## config.mk

```make
export PLATFORM = ihp-sg13g2
export DESIGN_NAME = axi_lite_cmd_master
export DESIGN_NICKNAME = d
export VERILOG_FILES = /design/src/rtl/axi_lite_pkg.sv /design/src/rtl/axi_lite_watchdog.sv /design/src/rtl/axi_lite_cmd_master.sv
export SDC_FILE = /design/constraint.sdc
export NUM_CORES = 1
export LEC_CHECK = 0
export BUFFER_PORTS_ARGS = -buffer_cell sg13g2_buf_2
export CAP_MARGIN = 10
export CORE_ASPECT_RATIO = 1.2
export CORE_MARGIN = 35
export CORE_UTILIZATION = 53
export CTS_BUF_LIST = sg13g2_buf_8 sg13g2_buf_16
export DETAILED_ROUTE_END_ITERATION = 12
export HOLD_SLACK_MARGIN = 0.15
export PLACE_DENSITY = 0.88
export SYNTH_ARGS = -nofsm -noshare
export SYNTH_HDL_FRONTEND = slang
export SYNTH_SLANG_ARGS = --single-unit
```

## constraint.sdc

```tcl
create_clock -name clk -period 3 [get_ports clk]
set_input_delay 0.15 -clock clk [delete_from_list [all_inputs] [get_ports clk]]
set_output_delay 0.15 -clock clk [all_outputs]
set_load 0.1 [all_outputs]
```

## src/rtl/axi_lite_pkg.sv

```systemverilog
// axi_lite_pkg: shared FSM state encoding and AXI4-Lite response codes
package axi_lite_pkg;
  typedef enum logic [2:0] {
    IDLE,
    WR_ADDR_DATA,
    WR_RESP,
    RD_ADDR,
    RD_DATA,
    RESP
  } state_t;
  localparam logic [1:0] RESP_OKAY   = 2'b00;
  localparam logic [1:0] RESP_SLVERR = 2'b10;
endpackage

```

## src/rtl/axi_lite_watchdog.sv

```systemverilog
// axi_lite_watchdog: per-phase cycle counter that flags when a phase has lasted LIMIT cycles
//   clk, reset : clock and synchronous active-high reset
//   i_clear    : zero the count (phase entry / not in an AXI phase)
//   i_enable   : count this cycle
//   o_expired  : this is the LIMIT-th cycle of the phase; 0 when LIMIT is 0
module axi_lite_watchdog #(
  parameter int LIMIT = 1024
) (
  input  logic clk,
  input  logic reset,
  input  logic i_clear,
  input  logic i_enable,
  output logic o_expired
);
  localparam int CW = LIMIT == 0 ? 1 : $clog2(LIMIT + 1);
  logic [CW-1:0] r_count;
  always_ff @(posedge clk)
    if (reset || i_clear) r_count <= '0;
    else if (i_enable && r_count != CW'(LIMIT)) r_count <= r_count + 1'b1;
  // Flag one cycle early so the count reaches LIMIT exactly on the edge that leaves the phase.
  assign o_expired = LIMIT != 0 && i_enable && r_count == CW'(LIMIT - 1);
endmodule

```

## src/rtl/axi_lite_cmd_master.sv

```systemverilog
// axi_lite_cmd_master: turns single read/write commands into AXI4-Lite transactions with a per-phase watchdog
//   clk, reset          : clock and synchronous active-high reset
//   cmd_*               : command handshake and payload (write flag, addr, wdata, wstrb)
//   rsp_*               : response handshake and result (rdata, resp, write flag, timeout flag)
//   axi_lite_*          : AXI4-Lite master channels AW, W, B, AR, R
module axi_lite_cmd_master
  import axi_lite_pkg::*;
#(
  parameter int ADDR_WIDTH     = 32,
  parameter int DATA_WIDTH     = 32,
  parameter int TIMEOUT_CYCLES = 1024
) (
  input  logic                    clk,
  input  logic                    reset,
  input  logic                    cmd_valid,
  output logic                    cmd_ready,
  input  logic                    cmd_write,
  input  logic [ADDR_WIDTH-1:0]   cmd_addr,
  input  logic [DATA_WIDTH-1:0]   cmd_wdata,
  input  logic [DATA_WIDTH/8-1:0] cmd_wstrb,
  output logic                    rsp_valid,
  input  logic                    rsp_ready,
  output logic [DATA_WIDTH-1:0]   rsp_rdata,
  output logic [1:0]              rsp_resp,
  output logic                    rsp_write,
  output logic                    rsp_timeout,
  output logic [ADDR_WIDTH-1:0]   axi_lite_awaddr,
  output logic                    axi_lite_awvalid,
  input  logic                    axi_lite_awready,
  output logic [DATA_WIDTH-1:0]   axi_lite_wdata,
  output logic [DATA_WIDTH/8-1:0] axi_lite_wstrb,
  output logic                    axi_lite_wvalid,
  input  logic                    axi_lite_wready,
  input  logic [1:0]              axi_lite_bresp,
  input  logic                    axi_lite_bvalid,
  output logic                    axi_lite_bready,
  output logic [ADDR_WIDTH-1:0]   axi_lite_araddr,
  output logic                    axi_lite_arvalid,
  input  logic                    axi_lite_arready,
  input  logic [DATA_WIDTH-1:0]   axi_lite_rdata,
  input  logic [1:0]              axi_lite_rresp,
  input  logic                    axi_lite_rvalid,
  output logic                    axi_lite_rready
);
  state_t                  r_state;
  logic                    r_write, r_awvalid, r_wvalid;
  logic [ADDR_WIDTH-1:0]   r_addr;
  logic [DATA_WIDTH-1:0]   r_wdata;
  logic [DATA_WIDTH/8-1:0] r_wstrb;
  logic [DATA_WIDTH-1:0]   r_rsp_rdata;
  logic [1:0]              r_rsp_resp;
  logic                    r_rsp_write, r_rsp_timeout;
  logic                    w_axi, w_hs, w_expired;
  assign w_axi = r_state inside {WR_ADDR_DATA, WR_RESP, RD_ADDR, RD_DATA};
  // A write address/data phase is complete once each channel has either already handshaken or does so now.
  always_comb
    w_hs = r_state == WR_ADDR_DATA ? (!r_awvalid || axi_lite_awready) && (!r_wvalid || axi_lite_wready) :
           r_state == WR_RESP      ? axi_lite_bvalid :
           r_state == RD_ADDR      ? axi_lite_arready :
           r_state == RD_DATA      ? axi_lite_rvalid : 1'b0;
  axi_lite_watchdog #(.LIMIT(TIMEOUT_CYCLES)) u_wd (
    .clk       (clk),
    .reset     (reset),
    .i_clear   (!w_axi || w_hs),
    .i_enable  (w_axi),
    .o_expired (w_expired)
  );
  always_ff @(posedge clk) begin
    if (reset) begin
      r_state       <= IDLE;
      r_awvalid     <= 1'b0;
      r_wvalid      <= 1'b0;
      r_rsp_rdata   <= '0;
      r_rsp_resp    <= RESP_OKAY;
      r_rsp_write   <= 1'b0;
      r_rsp_timeout <= 1'b0;
    end else begin
      case (r_state)
        IDLE: if (cmd_valid) begin
          r_write   <= cmd_write;
          r_addr    <= cmd_addr;
          r_wdata   <= cmd_wdata;
          r_wstrb   <= cmd_wstrb;
          r_awvalid <= cmd_write;
          r_wvalid  <= cmd_write;
          r_state   <= cmd_write ? WR_ADDR_DATA : RD_ADDR;
        end
        WR_ADDR_DATA: begin
          if (axi_lite_awready) r_awvalid <= 1'b0;
          if (axi_lite_wready) r_wvalid <= 1'b0;
          if (w_hs) r_state <= WR_RESP;
        end
        WR_RESP: if (axi_lite_bvalid) begin
          r_rsp_rdata   <= '0;
          r_rsp_resp    <= axi_lite_bresp;
          r_rsp_write   <= 1'b1;
          r_rsp_timeout <= 1'b0;
          r_state       <= RESP;
        end
        RD_ADDR: if (axi_lite_arready) r_state <= RD_DATA;
        RD_DATA: if (axi_lite_rvalid) begin
          r_rsp_rdata   <= axi_lite_rdata;
          r_rsp_resp    <= axi_lite_rresp;
          r_rsp_write   <= 1'b0;
          r_rsp_timeout <= 1'b0;
          r_state       <= RESP;
        end
        RESP: if (rsp_ready) r_state <= IDLE;
        default: r_state <= IDLE;
      endcase
      // A handshake in the expiring cycle wins; otherwise abandon the phase with an error response.
      if (w_axi && !w_hs && w_expired) begin
        r_awvalid     <= 1'b0;
        r_wvalid      <= 1'b0;
        r_rsp_rdata   <= '0;
        r_rsp_resp    <= RESP_SLVERR;
        r_rsp_write   <= r_write;
        r_rsp_timeout <= 1'b1;
        r_state       <= RESP;
      end
    end
  end
  assign cmd_ready        = r_state == IDLE && !reset;
  assign axi_lite_awaddr  = r_addr;
  assign axi_lite_awvalid = r_awvalid;
  assign axi_lite_wdata   = r_wdata;
  assign axi_lite_wstrb   = r_wstrb;
  assign axi_lite_wvalid  = r_wvalid;
  assign axi_lite_bready  = r_state == WR_RESP;
  assign axi_lite_araddr  = r_addr;
  assign axi_lite_arvalid = r_state == RD_ADDR;
  assign axi_lite_rready  = r_state == RD_DATA;
  assign rsp_valid        = r_state == RESP;
  assign rsp_rdata        = r_rsp_rdata;
  assign rsp_resp         = r_rsp_resp;
  assign rsp_write        = r_rsp_write;
  assign rsp_timeout      = r_rsp_timeout;
endmodule
```

* After elaboration in Yosys (flattened, before gate mapping)
Cells that the tools add are included.
Operators by class: $add $sub $neg 1, equal/unequal tests 21, multiplexer cells 32, bitwise gates (word level) 1, reductions and logical operators 28
Operators by type and width (number):
- 2-to-1 mux 32 bit | 2
- case mux 32 bit (2 select lines) | 1
- 2-to-1 mux 3 bit | 7
- case mux 3 bit (6 select lines) | 1
- AND reduction 3 bit | 5
- 2-to-1 mux 1 bit | 12
- != test 2 bit (second input constant) | 6
- AND reduction 6 bit | 2
- adder 11 x 1 -> 11 bit (second input constant) | 1
- equality test 11 x 10 -> 1 bit (second input constant) | 1
- != test 11 bit (second input constant) | 1
- != test 3 x 2 -> 1 bit (second input constant) | 3
- 2-to-1 mux 2 bit | 4
- case mux 1 bit (2 select lines) | 4
- equality test 3 x 2 -> 1 bit (second input constant) | 2
- equality test 3 bit (second input constant) | 2
- logical AND 1 bit | 6
- != test 3 x 1 -> 1 bit (second input constant) | 2
- zero test 1 bit | 5
- logical OR 1 bit | 4
- != test 2 x 1 -> 1 bit (second input constant) | 2
- case mux 2 bit (2 select lines) | 1
- nonzero test 2 bit | 2
- nonzero test 4 bit | 1
- other kinds (6) | 6
Word-level totals: register bits 121, bits of input ports 114, output and inout port bits 143, logic and storage cells 97

* Longest topological paths before layout
Gate-level depths: netlist of the first run.
depth in word-level cells 10, mapped depth 10, mapped depth without buffers 5

* By module
From an unflattened synthesis of the first run, not the netlist that was laid out.
Second synthesis, totals: cell total of the unflattened synthesis 478, area, all modules 10097.0 µm²
By module, submodules not included:
- axi_lite_cmd_master | times used 1, cells an instance 413, area an instance 9004.8 µm², sequential area each 5388.8 µm²
- axi_lite_watchdog | times used 1, cells an instance 65, area an instance 1092.3 µm², sequential area each 538.9 µm²

* Least setup slack after synthesis of the first run
OpenSTA, ideal clock, no wires.
path kind register -> register, start reg r_state[1], end reg r_addr[26] (netlist: axi_lite_araddr[26]), library setup time 124 ps, arrival time 1737 ps, required time 2876 ps, path slack 1139 ps, cell stages (with the launch flop) 10, buffers on the path 5, clock period less this slack 1861 ps, cells stage by stage dfrbpq_1 > buf_16 > or3_1 > buf_2 > nor2_1 > nand2_1 > buf_2 > buf_4 > buf_8 > mux2_1
Between the ends: cells in the longest elaborated chain, start to end 2
Ends and longest elaborated chain:
- from (decl) | RTL line axi_lite_cmd_master.sv:45 | state_t r_state;
- from (signal assigned) | RTL line axi_lite_cmd_master.sv:86 | r_state <= cmd_write ? WR_ADDR_DATA : RD_ADDR;
- zero test 3 bit | RTL line axi_lite_cmd_master.sv:78 | case (r_state)
- AND reduction 3 bit (no source line)
- to (signal assigned) | RTL line axi_lite_cmd_master.sv:81 | r_addr <= cmd_addr;
- to (decl) | RTL line axi_lite_cmd_master.sv:47 | logic [ADDR_WIDTH-1:0] r_addr;
No other way between the ends. A chain may end at the register's enable or synchronous reset.

* Final worst setup path of the first run
start reg r_state[1], end reg r_rsp_rdata[23] (netlist: rsp_rdata[23])
Between the ends: cells in the longest elaborated chain, start to end 9, elaborated cells between the ends (all ways) 19, those cells by class eq/ne (6); mux (5); reduce/logical (8)
Ends and longest elaborated chain:
- equality test 3 bit | RTL line axi_lite_cmd_master.sv:54, axi_lite_cmd_master.sv:60, axi_lite_cmd_master.sv:78
- 2-to-1 mux 1 bit | RTL line axi_lite_cmd_master.sv:60 | r_state == RD_DATA ? axi_lite_rvalid : 1'b0;
- 2-to-1 mux 1 bit | RTL line axi_lite_cmd_master.sv:59 | r_state == RD_ADDR ? axi_lite_arready :
- 2-to-1 mux 1 bit | RTL line axi_lite_cmd_master.sv:58 | r_state == WR_RESP ? axi_lite_bvalid :
- 2-to-1 mux 1 bit | RTL line axi_lite_cmd_master.sv:57 | w_hs = r_state == WR_ADDR_DATA ? (!r_awvalid || axi_lite_awready) && (!r_wvalid || axi_lite_wready) :
- zero test 1 bit | RTL line axi_lite_cmd_master.sv:112 | if (w_axi && !w_hs && w_expired) begin
- logical AND 1 bit (2 in series) | RTL line axi_lite_cmd_master.sv:112
- OR reduction 2 bit (no source line)
- to (signal assigned) | RTL line axi_lite_cmd_master.sv:102 | r_rsp_rdata <= axi_lite_rdata;
- to (decl) | RTL line axi_lite_cmd_master.sv:50 | logic [DATA_WIDTH-1:0] r_rsp_rdata;
Parallel ways exist; a longest one is shown, timed or not.

==> results of run 1 <==
==> logic make-up (layout without fill, tap and decap cells) <==
family                 Yosys count  after routing  share of synthesized area
buffers and inverters           72            459                     0.0776
multiplexers                    74             74                      0.133
XOR/XNOR                        10             10                     0.0143
AO/OA/AOI/OAI                   50             50                     0.0615
flip-flops                     121            121                      0.586
AND/OR/NAND/NOR                146            146                      0.128
other                            1            121                   0.000717
==> routing by layer <==
metal	GRT usage	vias up	routed length, um
Metal1	-	2579	-
Metal2	0.310	2815	20800
Metal3	0.137	314	13300
Metal4	0.0110	0	2620
Metal5	0	-	0
==> power breakdown <==
part	switching, W	total (W)	internal (W)
registers	0.000262	0.00315	0.00289
logic	0.00321	0.00410	0.000891
clock network	0.000658	0.00224	0.00158
total	0.00413	0.00949	0.00536
==> final timing paths <==
check | from | to | slack (ps)
setup / recovery | r_state[1]$_SDFFE_PP0P_ | rsp_rdata[23]$_SDFFE_PP0P_ | 910
hold reg to reg | rsp_rdata[24]$_SDFFE_PP0P_ | rsp_rdata[24]$_SDFFE_PP0P_ | 300
hold / removal | rsp_ready | r_state[2]$_SDFFE_PP0P_ | 200
setup reg to reg | r_state[1]$_SDFFE_PP0P_ | rsp_rdata[23]$_SDFFE_PP0P_ | 910
==> cell usage after synthesis <==
| library cell | count | area, um^2 |
|---|---|---|
| dfrbpq_1 | 121 | 5930 |
| and4_1 | 3 | 43.5 |
| buf_16 | 5 | 227 |
| nor3_2 | 1 | 16.3 |
| buf_8 | 3 | 70.8 |
| a22oi_1 | 2 | 21.7 |
| and3_1 | 7 | 88.9 |
| inv_2 | 1 | 7.26 |
| nor3_1 | 5 | 45.4 |
| nand2b_1 | 5 | 45.4 |
| buf_2 | 9 | 81.6 |
| and3_2 | 2 | 25.4 |
| tiehi | 1 | 7.26 |
| nand4_1 | 4 | 43.5 |
| nor2_2 | 3 | 32.7 |
| nor2_1 | 25 | 181 |
| and2_1 | 6 | 54.4 |
| a21o_1 | 2 | 25.4 |
| a21o_2 | 1 | 14.5 |
| or3_1 | 1 | 12.7 |
| nand3_1 | 38 | 345 |
| mux2_1 | 74 | 1340 |
| nor2b_1 | 5 | 45.4 |
| xor2_1 | 5 | 72.6 |
| inv_1 | 4 | 21.8 |
| buf_4 | 2 | 29.0 |
| nand2_1 | 38 | 276 |
| o21ai_1 | 10 | 90.7 |
| a21oi_2 | 28 | 406 |
| nand3b_1 | 2 | 25.4 |
| a21oi_1 | 7 | 63.5 |
| xnor2_1 | 5 | 72.6 |
| buf_1 | 48 | 348 |
| nor4_1 | 1 | 10.9 |
==> cell usage in the layout, fill, tap and decap left out, types with 16 or more instances in the layout <==
cell type	n
dfrbpq_1	121
dlygate4sd3_1	109
buf_8	33
mux2_1	74
nor2_1	25
a21oi_2	28
nand3_1	38
buf_16	16
buf_2	256
tiehi	121
nand2_1	38
buf_1	33
==> sequential cells by signal (all words and copies together), names as in the netlist, 2 cells and up <==
name	count
rsp_rdata	32
axi_lite_wstrb	4
r_state	3
axi_lite_araddr	32
rsp_resp	2
axi_lite_wdata	32
u_wd.r_count	11
==> per-stage QoR <==
stage	setup slack (ps)	cells	utilization	cell area, um^2
after floorplan	1140	594	-	11000
after global placement	1110	816	0.690	12800
after detailed placement	1000	816	0.690	12800
after CTS	965	981	0.870	16100
after global routing	795	981	0.870	16100
final	912	981	0.870	16100
==> worst max-delay path, cell delays in order (launching register included) <==
cell	delay, ps
dfrbpq_1	190
buf_1	150
o21ai_1	220
and3_2	210
and3_1	190
a21o_2	170
buf_1	200
buf_1	280
buf_1	270
a21oi_2	60
==> layout make-up <==
cell class	count	area [um^2]	share of cell area
Clock inverter	7	38.1	0.00236
Tie cell	121	878	0.0545
Timing Repair Buffer	398	4340	0.269
Inverter	5	29.0	0.00180
Multi-Input combinational cell	280	3400	0.211
Sequential cell	121	5930	0.368
Clock buffer	49	1500	0.0933
==> results.yml, run 1 <==
finish:
  n_fill_cell: 500
  layout-drive-gt1-share: 0.348
  nNetsFinal: 1090
  n_antenna_cell: 0
  syn2layout_area_growth_pct: 59.3
die:
  num_io_pins: 257
  rows: 39
  tapCellCount: 0
  die-area_mm2: 0.0434
  die_h_um: 221
  core_area_mm2: 0.0185
  die_w_um: 196
  start_util: 0.546
clocking:
  ctsResizeCount: 0
  clkLatencyLatePin_ps: 360
  cts_max_level: 5
  ctsHoldBuffers: 109
  clock_sinks: 121
  ctsLongestPathBuffers: 3
  clkTransAtPathRegs_ps: 30
  cts_tree: "done"
  post_cts.repair.setup_buffers: 0
  numCtsBuffers: 49
  root_buffer: "buf_8"
route:
  ant_nets: 0
  vias_per_cell: 5.82
  wl_mm: 36.7
  drc: 0
  drt_iter0_markers: 441
  drt_pass1_iterations: 5
  wl_per_cell_um: 37.4
  vias: 5708
sta:
  slew_violations: 0
  maxSlewHeadroom: 0.815
  setup_tns_ps: 0
  skew_ps: 10.8
  hold_ws_ps: 202
  setup_violations: 0
  rsz0062_at_grt: "no"
  period_share: 0.696
  hold_viol: 0
  period_needed_ps: 2090
  drv_fanout: 1
  fmax_mhz: 479
  tightest_slew_ps: 464
power:
  ir_worst_vdd_v: 0.0194
  power_density_mw_per_mm2: 589
  p_leak_nw: 339
  power.total_w: 0.00949
hold_path:
  hold_depth: 5
  hold_class: "in -> reg"
job:
  cap_violations: 0
yosys:
  synth_warnings: 1
  ys_ff_latch: 121
  ys_seq_area_frac: 0.586
  syn_inst: 474
  ys_types: 34
  synth.cell_area_mm2: 0.0101
  synth_area_per_cell_um2: 21.4
critical_path:
  start_kind: "flip-flop"
  cp_max_fo: 8
  required_ps: 3230
  crit_type: "reg -> reg"
  reg2reg_depth: 9
  cp.arrival_ps: 2310
  crit_path_end_kind: "flip-flop"
placement:
  routabilityCongestion: 0.630
  hpwl_mm: 23.5
  io_buffer_count: 256
grt:
  antenna_found_initial: 0
  grt_pass1_vias: 5604
  grt_max_degree: 17
  grt_pass1_wl_mm: 50.7
  grt_overflow_total: 0
  grtUsageTotal: 0.109
run_status:
  violations: "fanout limit"
  outcome: "finished with violations"
Note: power is estimated with default switching activity, not from simulation.
==> run 2: changes to the inputs <==
- ABC_AREA: unset -> 1
- CORE_UTILIZATION: 53 -> 45
- PLACE_DENSITY: 0.88 -> 0.8
- clock period: 3 -> 1.9 ns (I/O delays scaled with it)
==> run 2 against run 1 <==
Compared with the run above: the flow still finishes with violations (fanout limit); first-iteration DRC count decreased by 46%; design area increased by 2.0%; register-to-register slack got worse by 800 ps; sequential cell count unchanged; critical path depth increased by 2; wire length decreased by 12%; sequential share of layout area decreased by 0.68 points; area after synthesis increased by 0.52%; final cell count increased by 4.7%; die area increased by 12%; worst setup slack got worse by 800 ps; total power increased by 58%.
==> results.yml, run 2 <==
sta:
  tightest_slew_ps: 245
  hold_ws_ps: 192
  period_needed_ps: 1790
  slew_violations: 0
  skew_ps: 7.72
  drv_fanout: 1
  maxSlewHeadroom: 0.902
  setup_violations: 0
  fmax_mhz: 559
  period_share: 0.941
  hold_viol: 0
grt:
  grt_overflow_total: 0
  grt_pass1_wl_mm: 45.4
  grt_pass1_vias: 5510
  antenna_found_initial: 0
  grtUsageTotal: 0.0863
  grt_max_degree: 17
yosys:
  yosys-top-cells-area: "dfrbpq_1 58%, mux2_1 12%, nand2_1 4.4%, a21oi_2 4.1%, nand3_1 3.9%"
  synth_xor_xnor_area_share: 0.00143
  synth.cell_area_mm2: 0.0102
  synth_compound_area_frac: 0.0610
  syn_inst: 498
  yosysMostFrequentCell: "dfrbpq_1"
  synth_comb_area_leader: "simple AND/OR/NAND/NOR gates"
  ys_seq_area_frac: 0.583
  ys_ff_latch: 121
  synth_area_per_cell_um2: 20.4
  ys.flop_type: "dfrbpq_1"
  synth_warnings: 1
  muxShareOfSynthArea: 0.121
  netlist.area_leader.share: 0.583
  yosys.area_share.simple: 0.153
  synth_common_cells: "121 x dfrbpq_1, 68 x mux2_1, 61 x nand2_1, 44 x nand3_1, 38 x buf_1"
  synth_area_leader_cell: "dfrbpq_1"
  ys_types: 28
critical_path:
  cp.arrival_ps: 2030
  reg2reg_to: "rsp_rdata[21]$_SDFFE_PP0P_"
  required_ps: 2140
  crit_path_end_kind: "flip-flop"
  cp_max_fo: 8
  reg2reg_depth: 11
  crit_type: "reg -> reg"
  r2r-start: "r_state[2]$_SDFFE_PP0P_"
  rrSetupSlack_ps: 110
  start_kind: "flip-flop"
route:
  wl_mm: 32.2
  wl_metal4_um: 908
  vias_per_cell: 5.04
  drt_pass1_iterations: 5
  drc: 0
  wl_metal3_mm: 13.4
  vias: 5177
  wl_per_cell_um: 31.3
  wirelength_metal2_mm: 17.9
  drt_iter0_markers: 236
  ant_nets: 0
finish:
  n_antenna_cell: 0
  final_common_cell: "buf_2"
  final_cell_mix: "259 x buf_2, 121 x tiehi, 119 x dfrbpq_1, 117 x dlygate4sd3_1, 68 x mux2_1"
  nNetsFinal: 1136
  utilization: 0.757
  layout-drive-gt1-share: 0.363
  syn2layout_area_growth_pct: 61.5
hold_path:
  hold_class: "in -> reg"
  hold_start: "axi_lite_arready"
  hold_depth: 8
  worstHoldEndpoint: "u_wd.r_count[6]$_SDFFE_PP0P_"
clocking:
  clock_sinks: 121
  numCtsBuffers: 49
  ctsLongestPathBuffers: 3
  root_buffer: "buf_8"
  cts_tree: "done"
  cts_max_level: 5
  clkTransAtPathRegs_ps: 30
  clkLatencyLatePin_ps: 360
die:
  core_area_mm2: 0.0217
  start_util: 0.469
  num_io_pins: 257
  die_h_um: 235
  rows: 42
  tapCellCount: 0
  die-area_mm2: 0.0487
  die_w_um: 207
job:
  cap_violations: 0
power:
  power.total_w: 0.0150
  power_density_mw_per_mm2: 914
  p_leak_nw: 503
  ir_worst_vdd_v: 0.0119
run_status:
  violations: "fanout limit"
  outcome: "finished with violations"
placement:
  routabilityCongestion: 0.604
  io_buffer_count: 256
  hpwl_mm: 22.3
==> run 2: kinds of logic after synthesis <==
family / count (synthesis)
flip-flops: 121
XOR/XNOR: 1
multiplexers: 68
other: 1
buffers and inverters: 76
AO/OA/AOI/OAI: 51
AND/OR/NAND/NOR: 180
==> run 2: what timing repair did <==
action / CTS / global route
resized for setup: 0 / 3
setup endpoints to repair: 0 / 3
endpoints found under the hold margin: 121 / 0
hold buffers: 117 / 0
setup buffers: 0 / 3
==> run 2: report_power, final <==
| group | total (W) | internal, W | switching (W) |
|---|---|---|---|
| logic | 0.00659 | 0.00149 | 0.00510 |
| registers | 0.00495 | 0.00457 | 0.000380 |
| clock network | 0.00348 | 0.00250 | 0.000983 |
==> run 2: worst max-delay path by stage <==
stage | from | end | slack [ps] | depth (start not counted)
5_1_grt | r_state[2]$_SDFFE_PP0P_ | rsp_rdata[21]$_SDFFE_PP0P_ | -3 | 11
3_3_place_gp | r_state[1]$_SDFFE_PP0P_ | rsp_rdata[9]$_SDFFE_PP0P_ | 490 | 8
3_5_place_dp | r_state[1]$_SDFFE_PP0P_ | rsp_rdata[15]$_SDFFE_PP0P_ | 470 | 10
4_1_cts | r_state[1]$_SDFFE_PP0P_ | rsp_rdata[21]$_SDFFE_PP0P_ | 30 | 10
6_report | r_state[2]$_SDFFE_PP0P_ | rsp_rdata[21]$_SDFFE_PP0P_ | 110 | 11
2_1_floorplan | r_state[1]$_SDFFE_PP0P_ | rsp_rdata[22]$_SDFFE_PP0P_ | 140 | 11
==> run 2: worst max-delay path, cell delays in order, from the launching register on <==
cell	delay (ps)
dfrbpq_1	220
inv_2	80
nand2_2	50
nor2_2	50
nand2_2	50
nand2_2	70
dlygate4sd3_1	420
inv_4	40
buf_1	150
nand2_1	90
a21oi_2	70
dlygate4sd3_1	370
==> run 2: cell type report <==
cell class / instances / area, um^2
clock inverters: 7 / 38.1
flip-flops and latches: 121 / 5930
clock buffers: 49 / 1500
repair buffers: 411 / 4510
multi-input cells: 300 / 3430
inverters: 18 / 138
fillers: 821 / 5280
tie cells: 121 / 878
==> run 2: per-layer routing <==
metal / share of wire / global-route usage / up-vias
Metal1: - / - / 2678
Metal2: 0.56 / 0.224 / 2394
Metal3: 0.42 / 0.127 / 105
Metal4: 0.028 / 0.00501 / 0
Metal5: 0 / 0 / -
==> run 2: stage by stage <==
stage	setup slack [ps]	TNS (ps)	area [um^2]	std cells
after CTS	26.7	0	16400	1024
after floorplan	141	0	11100	618
after global routing	-2.99	-2.99	16400	1027
after global placement	489	0	13000	851
after detailed placement	468	0	13000	851
final	112	0	16400	1027
==> run 3: changes to the inputs <==
- BUFFER_PORTS_ARGS: -buffer_cell sg13g2_buf_2 -> unset
- CORE_UTILIZATION: 45 -> 56
- DONT_BUFFER_PORTS: unset -> 1
- PLACE_DENSITY: 0.8 -> 0.79
==> run 3 against run 2 <==
Compared with the run above: the flow still finishes with violations (fanout limit); worst hold slack gained 29 ps; combinational power shrank 32%; worst setup slack gained 31 ps; highest routed layer is now Metal5.
==> results.yml, run 3 (synthesis results as in run 2) <==
die:
  die_w_um: 193
  die_h_um: 218
  core_area_mm2: 0.0177
  tapCellCount: 0
  start_util: 0.576
  rows: 38
  num_io_pins: 257
  die-area_mm2: 0.0420
critical_path:
  required_ps: 2140
  r2r-start: "r_state[0]$_SDFFE_PP0P_"
  reg2reg_depth: 11
  crit_type: "reg -> reg"
  crit_path_end_kind: "flip-flop"
  reg2reg_to: "rsp_rdata[6]$_SDFFE_PP0P_"
  rrSetupSlack_ps: 140
  cp.arrival_ps: 2000
  start_kind: "flip-flop"
  cp_max_fo: 8
route:
  drt_pass1_iterations: 4
  ant_nets: 0
  wl_metal3_mm: 12.8
  drc: 0
  wl_per_cell_um: 36.5
  vias_per_cell: 5.62
  wl_metal4_mm: 1.15
  wl_mm: 29.6
  drt_iter0_markers: 305
  vias: 4560
  wirelength_metal2_mm: 15.7
clocking:
  cts_tree: "done"
  clock_sinks: 121
  numCtsBuffers: 49
  clkLatencyLatePin_ps: 360
  ctsLongestPathBuffers: 3
  post_cts.repair.setup_buffers: 0
  root_buffer: "buf_8"
  cts_max_level: 5
  clkTransAtPathRegs_ps: 20
finish:
  n_antenna_cell: 0
  final_cells: 811
  syn2layout_area_growth_pct: 42.9
  layout-drive-gt1-share: 0.187
  nNetsFinal: 920
  final_common_cell: "dlygate4sd3_1"
  final_cell_mix: "123 x dlygate4sd3_1, 121 x tiehi, 119 x dfrbpq_1, 68 x mux2_1, 61 x nand2_1"
run_status:
  violations: "fanout limit"
  outcome: "finished with violations"
sta:
  hold_viol: 0
  period_share: 0.925
  drv_fanout: 1
  maxSlewHeadroom: 0.801
  setup_violations: 0
  period_needed_ps: 1760
  setup_tns_ps: 0
  skew_ps: 7.73
  slew_violations: 0
  tightest_slew_ps: 499
  fmax_mhz: 569
  rsz0062_at_grt: "no"
power:
  p_leak_nw: 350
  power_density_mw_per_mm2: 990
  power.total_w: 0.0144
  ir_worst_vdd_v: 0.0218
placement:
  io_buffer_count: 0
  dp.cells: 632
  routabilityCongestion: 0.587
  hpwl_mm: 20.2
hold_path:
  hold_start: "cmd_valid"
  hold_depth: 3
  worstHoldEndpoint: "axi_lite_wdata[1]$_DFFE_PP_"
  hold_class: "in -> reg"
grt:
  grt_pass1_vias: 4706
  grtUsageTotal: 0.0921
  grt_overflow_total: 0
  grt_pass1_wl_mm: 41.5
  grt_max_degree: 17
  antenna_found_initial: 0
job:
  cap_violations: 0
-- run 3: through the flow --
step	area (um^2)	util	hold slack, ps	worst slack (ps)
final	14500	0.824	221	143
after CTS	14500	0.823	202	48.0
after detailed placement	11000	0.622	166	383
after global placement	11000	0.622	165	488
after global routing	14500	0.824	208	29.5
after floorplan	11100	-	205	141
-- run 3: repair_timing --
item / in CTS / in global routing
setup endpoints to repair: 0 / 3
hold buffers: 123 / 0
gates resized for setup: 0 / 5
endpoints found under the hold margin: 121 / 0
-- run 3: layout make-up --
| type | count | area, um^2 |
|---|---|---|
| sequential | 121 | 5930 |
| timing repair buffer | 195 | 2620 |
| multi-input combinational | 300 | 3430 |
| tie | 121 | 878 |
| inverter | 18 | 138 |
| fill | 539 | 3110 |
| clock buffer | 49 | 1500 |
| clock inverter | 7 | 38.1 |
-- run 3: power by group --
part / internal [W] / switching (W)
combinational: 0.00105 / 0.00343
sequential: 0.00457 / 0.00186
clock: 0.00250 / 0.000987
total: 0.00812 / 0.00627
-- run 3: worst max-delay path by stage --
stage | startpoint | end | slack [ps] | cells past startpoint
3_5_place_dp | r_state[0]$_SDFFE_PP0P_ | axi_lite_araddr[1]$_DFFE_PP_ | 380 | 7
6_report | r_state[0]$_SDFFE_PP0P_ | rsp_rdata[6]$_SDFFE_PP0P_ | 140 | 11
5_1_grt | r_state[0]$_SDFFE_PP0P_ | rsp_rdata[6]$_SDFFE_PP0P_ | 30 | 11
2_1_floorplan | r_state[1]$_SDFFE_PP0P_ | rsp_rdata[22]$_SDFFE_PP0P_ | 140 | 11
3_3_place_gp | r_state[1]$_SDFFE_PP0P_ | rsp_rdata[21]$_SDFFE_PP0P_ | 490 | 8
4_1_cts | r_state[0]$_SDFFE_PP0P_ | rsp_rdata[29]$_SDFFE_PP0P_ | 50 | 11
-- run 3: per-layer routing --
metal	global-route usage	vias up	share of wire
Metal1	-	2252	-
Metal2	0.233	2129	0.53
Metal3	0.140	176	0.43
Metal4	0.00461	3	0.039
Metal5	0	-	0.0012
-- run 3: critical path: stages, from the launching register on --
cell and delay, ps:
dfrbpq_2 230, inv_8 40, nand3_1 90, buf_1 150, nand3_1 90, nand2_2 70, nor2_2 90, nand2_2 130
nand2_2 130, buf_2 180, a21oi_2 50, dlygate4sd3_1 390
